File: config.mk
export PLATFORM = asap7
export DESIGN_NAME = nibble_serial_tx
export DESIGN_NICKNAME = d
export VERILOG_FILES = /design/src/rtl/nibble_serial_tx.sv
export SDC_FILE = /design/constraint.sdc
export NUM_CORES = 1
export LEC_CHECK = 0
export BUFFER_PORTS_ARGS = -buffer_cell BUFx2_ASAP7_75t_R
export CAP_MARGIN = 30
export CORE_UTILIZATION = 51
export CORNER = TC
export CTS_CLUSTER_DIAMETER = 30
export CTS_CLUSTER_SIZE = 30
export DETAILED_ROUTE_END_ITERATION = 7
export PLACE_DENSITY = 0.84
export SLEW_MARGIN = 0
export SYNTH_ARGS = -nofsm -noshare
export SYNTH_HDL_FRONTEND = slang
export SYNTH_SLANG_ARGS = --single-unit
File: constraint.sdc
# times in ps, capacitances in fF
create_clock -name clk -period 235 [get_ports clk]
set_input_delay 23.5 -clock clk [delete_from_list [all_inputs] [get_ports clk]]
set_output_delay 23.5 -clock clk [all_outputs]
set_load 1 [all_outputs]
File: src/rtl/nibble_serial_tx.sv
// ============================================================================
//  Module      : nibble_serial_tx
//  Description : Serialises one 4-bit word per valid/ready handshake as a
//                frame on a single line: start bit (0), data LSB first,
//                optional even-parity bit, stop bit (1). Each bit lasts
//                CLKS_PER_BIT clock cycles.
//                Optional feature macro: NIBBLE_TX_PARITY_EN (adds the
//                even-parity bit between the last data bit and the stop bit).
//  Revision    : 1.0 - initial release
// ============================================================================
`default_nettype none

module nibble_serial_tx #(
  parameter int CLKS_PER_BIT = 4  // legal range 1..255
) (
  input  logic       clk,
  input  logic       rst_n,
  input  logic [3:0] data_in,
  input  logic       data_valid,
  output logic       data_ready,
  output logic       tx_serial,
  output logic       busy,
  output logic [7:0] frame_count
);

  // Divider only has to reach CLKS_PER_BIT-1; keep at least one bit so that
  // CLKS_PER_BIT=1 still yields a legal vector.
  localparam int DIV_W_RAW = $clog2(CLKS_PER_BIT + 1);
  localparam int DIV_W     = (DIV_W_RAW < 1) ? 1 : DIV_W_RAW;
  localparam logic [DIV_W-1:0] DIV_LAST = DIV_W'(CLKS_PER_BIT - 1);

`ifdef NIBBLE_TX_PARITY_EN
  typedef enum logic [2:0] {
    IDLE   = 3'd0,
    START  = 3'd1,
    DATA   = 3'd2,
    PARITY = 3'd3,
    STOP   = 3'd4
  } state_t;
`else
  typedef enum logic [2:0] {
    IDLE   = 3'd0,
    START  = 3'd1,
    DATA   = 3'd2,
    STOP   = 3'd4
  } state_t;
`endif

  state_t           state;
  logic [DIV_W-1:0] div_cnt;
  logic [1:0]       bit_idx;
  logic [3:0]       held;

  logic             bit_done;
  logic [1:0]       next_idx;

  // The current bit period ends on this cycle's edge.
  assign bit_done = (div_cnt == DIV_LAST);
  assign next_idx = bit_idx + 2'd1;

  // Frame sequencer: every output is produced here so nothing on the pins is
  // combinationally derived from data_in or data_valid.
  always_ff @(posedge clk or negedge rst_n) begin
    if (!rst_n) begin
      state       <= IDLE;
      div_cnt     <= '0;
      bit_idx     <= 2'd0;
      held        <= 4'd0;
      tx_serial   <= 1'b1;
      data_ready  <= 1'b1;
      busy        <= 1'b0;
      frame_count <= 8'd0;
    end else begin
      case (state)
        IDLE: begin
          tx_serial <= 1'b1;
          if (data_valid && data_ready) begin
            held       <= data_in;
            state      <= START;
            data_ready <= 1'b0;
            busy       <= 1'b1;
            tx_serial  <= 1'b0;   // start bit appears on the accepting edge
            div_cnt    <= '0;
            bit_idx    <= 2'd0;
          end
        end

        START: begin
          if (bit_done) begin
            div_cnt   <= '0;
            state     <= DATA;
            tx_serial <= held[0];
          end else begin
            div_cnt <= div_cnt + DIV_W'(1);
          end
        end

        DATA: begin
          if (bit_done) begin
            div_cnt <= '0;
            if (bit_idx == 2'd3) begin
`ifdef NIBBLE_TX_PARITY_EN
              state     <= PARITY;
              tx_serial <= ^held;
`else
              state     <= STOP;
              tx_serial <= 1'b1;
`endif
            end else begin
              bit_idx   <= next_idx;
              tx_serial <= held[next_idx];
            end
          end else begin
            div_cnt <= div_cnt + DIV_W'(1);
          end
        end

`ifdef NIBBLE_TX_PARITY_EN
        PARITY: begin
          if (bit_done) begin
            div_cnt   <= '0;
            state     <= STOP;
            tx_serial <= 1'b1;
          end else begin
            div_cnt <= div_cnt + DIV_W'(1);
          end
        end
`endif

        STOP: begin
          if (bit_done) begin
            div_cnt     <= '0;
            state       <= IDLE;
            busy        <= 1'b0;
            data_ready  <= 1'b1;
            frame_count <= frame_count + 8'd1;
          end else begin
            div_cnt <= div_cnt + DIV_W'(1);
          end
        end

        default: begin
          // Unreachable encodings recover to a clean idle line.
          state      <= IDLE;
          div_cnt    <= '0;
          bit_idx    <= 2'd0;
          tx_serial  <= 1'b1;
          data_ready <= 1'b1;
          busy       <= 1'b0;
        end
      endcase
    end
  end

endmodule

`default_nettype wire

==> flow_summary.json, run 1 <==
{
  "routed_via_density": 5.91,
  "required_ps": 269,
  "cp-start-kind": "register",
  "syn_area_per_cell_um2": 0.152,
  "die_h_um": 7.96,
  "drv_slew": 0,
  "power.density_mw_per_mm2": 20400,
  "slew_headroom": 0.704,
  "fin_worst_skew_ps": 3.85,
  "critPathKind": "register to register",
  "register_area_um2": 8.72,
  "end_kind": "register",
  "via_count": 1353,
  "cts_tree": "done",
  "routed_wl_um": 334,
  "finalHoldViolCount": 0,
  "yosysTopAreaCell": "DFFASRHQNx1",
  "ios": 18,
  "p_switching_uw": 193,
  "multi_input_comb_area_um2": 8.15,
  "clk_pin_slew_ps": 38,
  "cellLeakagePower_uw": 0.0178,
  "yosysWarnings": 1,
  "finalNetCount": 195,
  "drtIter0Drc": 22,
  "layout_common_cells": "BUFx2 (29), DFFASRHQNx1 (23), TIEHIx1 (23)",
  "syn_area_um2": 18.1,
  "synth_cells": 119,
  "tns_ps": -1.45,
  "hold_path.class": "primary input to register",
  "ys_seq_elements": 23,
  "power_frac_seq": 0.311,
  "clock_latency_ps": 49,
  "timing.max_cap.violations": 0,
  "avgRoutedWirePerCell_um": 1.46,
  "total_power_uw": 487,
  "setup_viol": 2,
  "start_util": 0.542,
  "grt_pass1_vias": 1278,
  "pwr-share-comb": 0.583,
  "fmax_ghz": 4.23,
  "drive_above_1_share": 0.358,
  "intPower_uw": 294,
  "ant_nets": 0,
  "synth.distinct_cells": 27,
  "period_minus_slack_ps": 236,
  "yosysSeqAreaShare": 0.482,
  "clockBufferDepth": 2,
  "power_frac_clock": 0.107,
  "ir_drop_mv": 14.4,
  "cts_inserted_buffers": 3,
  "synth_top_area_frac": 0.482,
  "dpl.hpwl_um": 250,
  "rsz0062_at_grt": "true",
  "gr-total-overflow": 0,
  "grt_max_degree": 22,
  "io_buffer_count": 17,
  "dieWidth_um": 7.96,
  "cp_max_fo": 6,
  "tightest_slew_ps": 94.8,
  "core.rowCount": 21,
  "firstDrtPassIters": 3,
  "grt_pass1_wl_um": 562,
  "netSwitchingFraction": 0.396,
  "arrival_ps": 270,
  "grt_usage": 0.0729,
  "route.detailed.drc": 0,
  "dieArea_um2": 63.3,
  "final_common_cell": "BUFx2",
  "coreArea_um2": 33.4,
  "outcome": "finished, violations left",
  "htreeDepth": 1,
  "setup_ws_ps": -1.20,
  "cts-root-buf": "BUFx2",
  "area_growth_pct": 31.8,
  "fillCellCount": 167,
  "place_congestion": 0.527,
  "period_share": 1.01,
  "violations": "negative setup slack",
  "synth_area_leaders": "DFFASRHQNx1 (48%), OAI21x1 (5.2%), XNOR2x2 (4.4%), INVx1 (4.1%), NAND2x1 (3.9%)",
  "n_antenna_cell": 0,
  "holdWs_ps": 5.10,
  "clock_sinks": 23
}
area by class of cell:
cell class / instances / area share
clock buffers: 4 / 0.0122
inverters: 17 / 0.0312
multi-input cells: 74 / 0.342
flip-flops and latches: 23 / 0.366
well taps: 42 / 0.0513
tie cells: 23 / 0.0422
repair buffers: 46 / 0.156
worst max-delay path: stages, from the launching register on:
cell and delay, ps:
DFFASRHQNx1 68, OR2x2 29, OR5x1 55, OR3x1 40, XNOR2x2 30
what timing repair did:
item | 4_1_cts | 5_1_grt
hold buffers | 8 | 0
resized for setup | 0 | 1
endpoints found under the hold margin | 27 | 0
setup endpoints to repair | 6 | 11
setup buffers | 3 | 2
pin swaps | 1 | 2
power groups by stage:
stage / clock network (uW) / registers (uW) / logic [uW]
after floorplan: 0 / 160 / 200
after global placement: 0 / 154 / 257
after detailed placement: 0 / 155 / 265
after CTS: 52.5 / 152 / 274
after global routing: 56.7 / 153 / 295
final: 51.9 / 151 / 284
synthesized netlist by cell type:
cell type and count:
DFFASRHQNx1 23, INVx1 17, NAND2x1 8, OAI21x1 8
AO21x1 7, NOR2x1 7, OR3x1 6, AND3x1 5
XNOR2x2 5, OR4x1 4, AND2x2 3, AOI21x1 3
AND4x1 2, AO221x1 2, AOI211x1 2, BUFx6f 2
OA21x2 2, OR2x2 2, XNOR2x1 2, XOR2x2 2
AOI22x1 1, BUFx2 1, BUFx3 1, OA211x2 1
OA31x2 1, OR5x1 1, TIEHIx1 1
worst paths after layout:
check | startpoint | endpoint | slack (ps) | cells after the start
min in group asynchronous | rst_n | tx_serial | 7 | 4
worst min-delay path | data_in[3] | held[3] | 5 | 4
worst max register to register | div_cnt[1] | frame_count[6] | -1 | 4
max in group asynchronous | rst_n | held[2] | 154 | 5
worst max-delay path | div_cnt[1] | frame_count[6] | -1 | 4
worst min register to register | held[3] | held[3] | 54 | 1
sequential cells by signal, indices dropped and copies added, names as in the netlist:
signal	count
div_cnt	3
bit_idx	2
tx_serial	1
held	4
state	3
data_ready	1
busy	1
frame_count	8
routing by layer:
metal,wire length (um),up-vias,share of wire,GRT usage
M2,114,759,0.34,0.148
M7,0,-,0,0
M3,178,68,0.53,0.158
M1,-,506,-,-
M4,24,20,0.072,0.0205
M5,17,0,0.051,0.0305
M6,0,0,0,0
cells by family (layout without fill, tap and decap cells):
family	count (synthesis)	after routing	synth area share
other	1	23	0.00242
DFF	23	23	0.482
AOI/OAI and AO/OA	27	27	0.178
buffers and inverters	21	67	0.0661
xor gates and xnor gates	9	9	0.0814
and+or+nand+nor	38	38	0.190
per-stage QoR:
step | area (um2) | utilization | std cells | worst slack (ps)
after CTS | 23.7 | 0.709 | 227 | -0.162
after floorplan | 19.1 | - | 141 | -21.7
after global placement | 22.5 | 0.675 | 212 | 5.27
final | 23.9 | 0.715 | 229 | -1.20
after global routing | 23.9 | 0.715 | 229 | -5.66
after detailed placement | 22.5 | 0.675 | 212 | 1.89
Power figures use the tool's default switching activity.
==> run 2, diff against run 1 <==
BUFFER_PORTS_ARGS = not set   (was -buffer_cell BUFx2_ASAP7_75t_R)
CORE_UTILIZATION = 55   (was 51)
DONT_BUFFER_PORTS = 1   (was not set)
==> run 2 against run 1 <==
  * The flow still finishes with violations (negative setup slack)
  * First-iteration DRC count up 130%
  * Non-clock buffer count shrank 11
  * Clock power increased by 26%
  * Worst hold slack improved by 0.41 ps
  * Clock skew increased by 0.73 ps
  * Sequential power barely moved
  * Via count fell by 3.9%
  * Flip-flop and latch count is the same
  * Critical endpoint unchanged
  * Highest routed layer unchanged
==> flow_summary.json, run 2 (synthesized netlist as in run 1, its figures left out) <==
{
  "cp_max_fo": 7,
  "holdWs_ps": 5.51,
  "layout_common_cells": "DFFASRHQNx1 (23), TIEHIx1 (23), BUFx3 (19)",
  "total_power_uw": 490,
  "die_h_um": 7.74,
  "finalNetCount": 184,
  "fmax_ghz": 4.18,
  "route.detailed.drc": 0,
  "power_frac_clock": 0.134,
  "cp-start-kind": "register",
  "grt_max_degree": 22,
  "via_count": 1300,
  "drtIter0Drc": 51,
  "hold_path.class": "primary input to register",
  "avgRoutedWirePerCell_um": 1.59,
  "cts-root-buf": "BUFx2",
  "rr_startpoint": "div_cnt[0]",
  "rsz0062_at_grt": "true",
  "start_util": 0.591,
  "setup_viol": 3,
  "cellLeakagePower_uw": 0.0169,
  "clockBufferDepth": 2,
  "setup.worst_path.start": "div_cnt[0]",
  "place_ws_ps": -6.43,
  "clk_pin_slew_ps": 39,
  "reg2reg_setup_slack_ps": -4,
  "power_frac_seq": 0.309,
  "required_ps": 272,
  "period_share": 1.02,
  "wl_m2_um": 117,
  "arrival_ps": 277,
  "ctsResizeCount": 0,
  "netSwitchingFraction": 0.390,
  "firstDrtPassIters": 4,
  "place_congestion": 0.476,
  "grt_pass1_vias": 1185,
  "regMostFlops": "frame_count",
  "cts_inserted_buffers": 3,
  "regToRegEndpoint": "frame_count[6]",
  "ant_nets": 0,
  "area_growth_pct": 28.0,
  "drv_slew": 0,
  "tightest_slew_ps": 93.7,
  "timing.max_cap.violations": 0,
  "critPathKind": "register to register",
  "fillCellCount": 136,
  "wl_m3_um": 183,
  "worstRegToRegCells": 4,
  "outcome": "finished, violations left",
  "grt_usage": 0.0736,
  "n_antenna_cell": 0,
  "core.rowCount": 20,
  "m4_length_um": 30,
  "clock_sinks": 23,
  "p_switching_uw": 191,
  "grt_pass1_wl_um": 557,
  "routed_via_density": 6.02,
  "dieArea_um2": 59.8,
  "largest_register_ffs": 8,
  "setup_ws_ps": -4.14,
  "fin_worst_skew_ps": 4.58,
  "dieWidth_um": 7.74,
  "routed_wl_um": 343,
  "ir_drop_mv": 11.4,
  "pwr-share-comb": 0.557,
  "htreeDepth": 1,
  "power.density_mw_per_mm2": 21200,
  "cts_tree": "done",
  "drive_above_1_share": 0.313,
  "ios": 18,
  "dpl.hpwl_um": 248,
  "coreArea_um2": 30.6,
  "slew_headroom": 0.707,
  "period_minus_slack_ps": 239,
  "io_buffer_count": 0,
  "end_kind": "register",
  "violations": "negative setup slack",
  "intPower_uw": 299,
  "largestRegisters": "frame_count (8), held (4)",
  "finalHoldViolCount": 0,
  "clock_latency_ps": 49,
  "gr-total-overflow": 0,
  "endpoint": "frame_count[6]"
}
-- run 2: cell count changes in the layout (fill, tap and decap cells not counted) --
cell,before,now
OR3x2,1,0
BUFx2,29,17
BUFx6f,1,2
BUFx10,0,1
OR3x1,5,6
BUFx3,20,19
-- run 2: per-stage QoR --
step	instances	utilization	area [um2]	TNS, ps
3_3_place_gp	194	0.698	21.4	0
5_1_grt	216	0.757	23.2	-25.6
3_5_place_dp	194	0.698	21.4	-18.3
6_report	216	0.757	23.2	-5.96
4_1_cts	214	0.751	23.0	-5.52
2_1_floorplan	141	-	19.1	-84.8
-- run 2: timing repair --
action | 4_1_cts | 5_1_grt
setup buffers | 2 | 2
pin swaps | 1 | 2
hold buffers | 14 | 0
endpoints found under the setup margin | 5 | 7
hold endpoints to repair | 30 | 0
gates cloned | 0 | 0
-- run 2: power by group through the flow --
stage / Combinational (uW) / Sequential, uW / Clock [uW]
6_report: 273 / 152 / 65.6
5_1_grt: 282 / 153 / 70.1
4_1_cts: 267 / 151 / 66.8
3_5_place_dp: 258 / 155 / 0
3_3_place_gp: 251 / 154 / 0
2_1_floorplan: 200 / 160 / 0
-- run 2: worst min-delay path by stage --
stage / from / endpoint / slack, ps / cells past startpoint
6_report: data_in[1] / held[1] / 6 / 3
5_1_grt: data_in[2] / held[2] / 2 / 3
4_1_cts: data_in[0] / held[0] / 4 / 3
3_5_place_dp: rst_n / tx_serial / -0.5 / 0
3_3_place_gp: rst_n / tx_serial / -1 / 0
2_1_floorplan: rst_n / data_ready / -3 / 0
-- run 2: critical path, cell delays in order (launching register included) --
cell and delay (ps):
DFFASRHQNx1 68, OR2x2 29, OR5x1 58, OR3x1 41, XNOR2x2 31
-- run 2: layout make-up --
type                            instances  area [um2]  area share
Sequential cell                        23        8.72       0.376
Multi-Input combinational cell         74        8.14       0.351
Timing Repair Buffer                   35        2.97       0.128
Tap cell                               40        1.17      0.0503
Tie cell                               23        1.01      0.0434
Inverter                               17       0.744      0.0321
Clock buffer                            4       0.423      0.0183
-- run 2: metal layers --
metal  share of wire  up-vias  GRT usage
M1                 -      483          -
M4             0.087       14     0.0245
M6                 0        0          0
M5             0.032        0     0.0229
M3              0.53       83      0.153
M7                 0        -          0
M2              0.34      720      0.159
==> run 3, diff against run 2 <==
HOLD_SLACK_MARGIN = 15.0   (was not set)
==> run 3 against run 2 <==
  * The flow still finishes with violations (negative setup slack)
  * Total power up 1.3%
  * Clock-buffer cell count unchanged
  * Die area unchanged
  * Sequential power about the same
  * Clock skew down 0.10 ps
  * Worst hold slack better by 13 ps
  * Global-route usage up 0.44 points
  * Register-to-register slack about the same
  * First-iteration DRC count down 9.8%
  * Critical endpoint unchanged
  * Highest routed layer unchanged
==> flow_summary.json, run 3 (synthesized netlist as in run 1, its figures left out) <==
{
  "tightest_slew_ps": 98.1,
  "routed_via_density": 6.00,
  "setup_viol": 3,
  "avgRoutedWirePerCell_um": 1.63,
  "dpl.hpwl_um": 248,
  "critPathKind": "register to register",
  "power.density_mw_per_mm2": 21200,
  "m4_length_um": 30,
  "largest_register_ffs": 8,
  "largestRegisters": "frame_count (8), held (4)",
  "arrival_ps": 274,
  "slew_headroom": 0.693,
  "regMostFlops": "frame_count",
  "cts_inserted_buffers": 3,
  "clock_sinks": 23,
  "grt_pass1_vias": 1225,
  "setup_ws_ps": -4.19,
  "final_cell_area_um2": 23.5,
  "drive_above_1_share": 0.333,
  "finalNetCount": 188,
  "period_share": 1.02,
  "register_area_um2": 8.72,
  "power_frac_clock": 0.134,
  "total_power_uw": 497,
  "place_inst": 194,
  "grt_pass1_wl_um": 583,
  "fillCellCount": 132,
  "cellLeakagePower_uw": 0.0172,
  "hold_path.class": "primary input to register",
  "finalNonFillerCells": 220,
  "end_kind": "register",
  "cp_max_fo": 7,
  "coreArea_um2": 30.6,
  "htreeDepth": 1,
  "layout_common_cells": "DFFASRHQNx1 (23), TIEHIx1 (23), BUFx2 (21)",
  "dpl_cell_area_um2": 21.4,
  "p_switching_uw": 196,
  "cts_tree": "done",
  "multi_input_comb_area_um2": 8.15,
  "pwr-share-comb": 0.561,
  "clockBufferDepth": 2,
  "worstRegToRegCells": 4,
  "period_minus_slack_ps": 239,
  "gr-total-overflow": 0,
  "grt_usage": 0.0780,
  "routed_wl_um": 358,
  "drtIter0Drc": 46,
  "n_antenna_cell": 0,
  "wl_m2_um": 115,
  "ant_nets": 0,
  "violations": "negative setup slack",
  "drv_slew": 0,
  "ios": 18,
  "power_frac_seq": 0.305,
  "timing.max_cap.violations": 0,
  "fin_worst_skew_ps": 4.48,
  "rsz0062_at_grt": "true",
  "area_growth_pct": 29.7,
  "place_congestion": 0.476,
  "start_util": 0.591,
  "netSwitchingFraction": 0.394,
  "finalHoldViolCount": 0,
  "wl_m3_um": 199,
  "grt_max_degree": 24,
  "dieWidth_um": 7.74,
  "via_count": 1319,
  "firstDrtPassIters": 4,
  "route.detailed.drc": 0,
  "min_path_cells": 3,
  "core.rowCount": 20,
  "io_buffer_count": 0,
  "intPower_uw": 301,
  "dieArea_um2": 59.8,
  "ir_drop_mv": 12.2,
  "required_ps": 270,
  "cts-root-buf": "BUFx2",
  "die_h_um": 7.74,
  "outcome": "finished, violations left",
  "clock_latency_ps": 49,
  "cp-start-kind": "register",
  "clk_pin_slew_ps": 39,
  "fmax_ghz": 4.18
}
-- run 3: cell types whose count changed in the layout (fill, tap and decap cells not counted) --
cell   delta
BUFx2     +4
OR3x1     -1
OR3x2     +1
-- run 3: per-stage QoR --
stage	TNS (ps)	utilization	hold WS, ps	worst slack [ps]
after floorplan	-84.8	-	-3.17	-21.7
after detailed placement	-18.3	0.698	-0.515	-6.43
after global routing	-27.8	0.767	16.5	-7.34
final	-7.63	0.767	18.3	-4.19
after global placement	0	0.698	-0.969	0.330
after CTS	-5.52	0.758	15.6	-4.15
-- run 3: power by group through the flow --
stage | combinational (uW) | sequential [uW] | clock (uW)
final | 278 | 152 | 66.7
after global routing | 289 | 153 | 69.9
after CTS | 269 | 151 | 66.8
after detailed placement | 258 | 155 | 0
after global placement | 251 | 154 | 0
after floorplan | 200 | 160 | 0
-- run 3: final cells by class --
| cell class | count | share of cell area |
|---|---|---|
| flip-flops and latches | 23 | 0.371 |
| well taps | 40 | 0.0497 |
| tie cells | 23 | 0.0429 |
| multi-input cells | 74 | 0.347 |
| inverters | 17 | 0.0317 |
| clock buffers | 4 | 0.0180 |
| repair buffers | 39 | 0.139 |
-- run 3: metal layers --
metal	vias up	global-route usage	part of all wire
M2	737	0.161	0.32
M1	491	-	-
M7	-	0	0
M3	72	0.170	0.56
M6	0	0	0
M4	19	0.0245	0.084
M5	0	0.0236	0.036
-- run 3: critical path, stage by stage, from the launching register on --
cell         delay, ps
DFFASRHQNx1         69
NAND2x1             16
OR5x1               68
OR3x1               41
XNOR2x2             31
-- run 3: path summary, 6_finish.rpt --
check / startpoint / end / slack (ps)
worst max register to register: state[1] / frame_count[6] / -4
min in group asynchronous: rst_n / busy / 29
worst max-delay path: state[1] / frame_count[6] / -4
max in group asynchronous: rst_n / data_ready / 153
worst min-delay path: data_valid / bit_idx[0] / 18
worst min register to register: held[3] / held[3] / 55
-- run 3: repair_timing --
| action | CTS | global route |
|---|---|---|
| setup buffers | 2 | 2 |
| setup endpoints to repair | 5 | 8 |
| endpoints found under the hold margin | 34 | 3 |
| hold buffers | 17 | 1 |
| pin swaps | 1 | 1 |
| resized for setup | 0 | 1 |
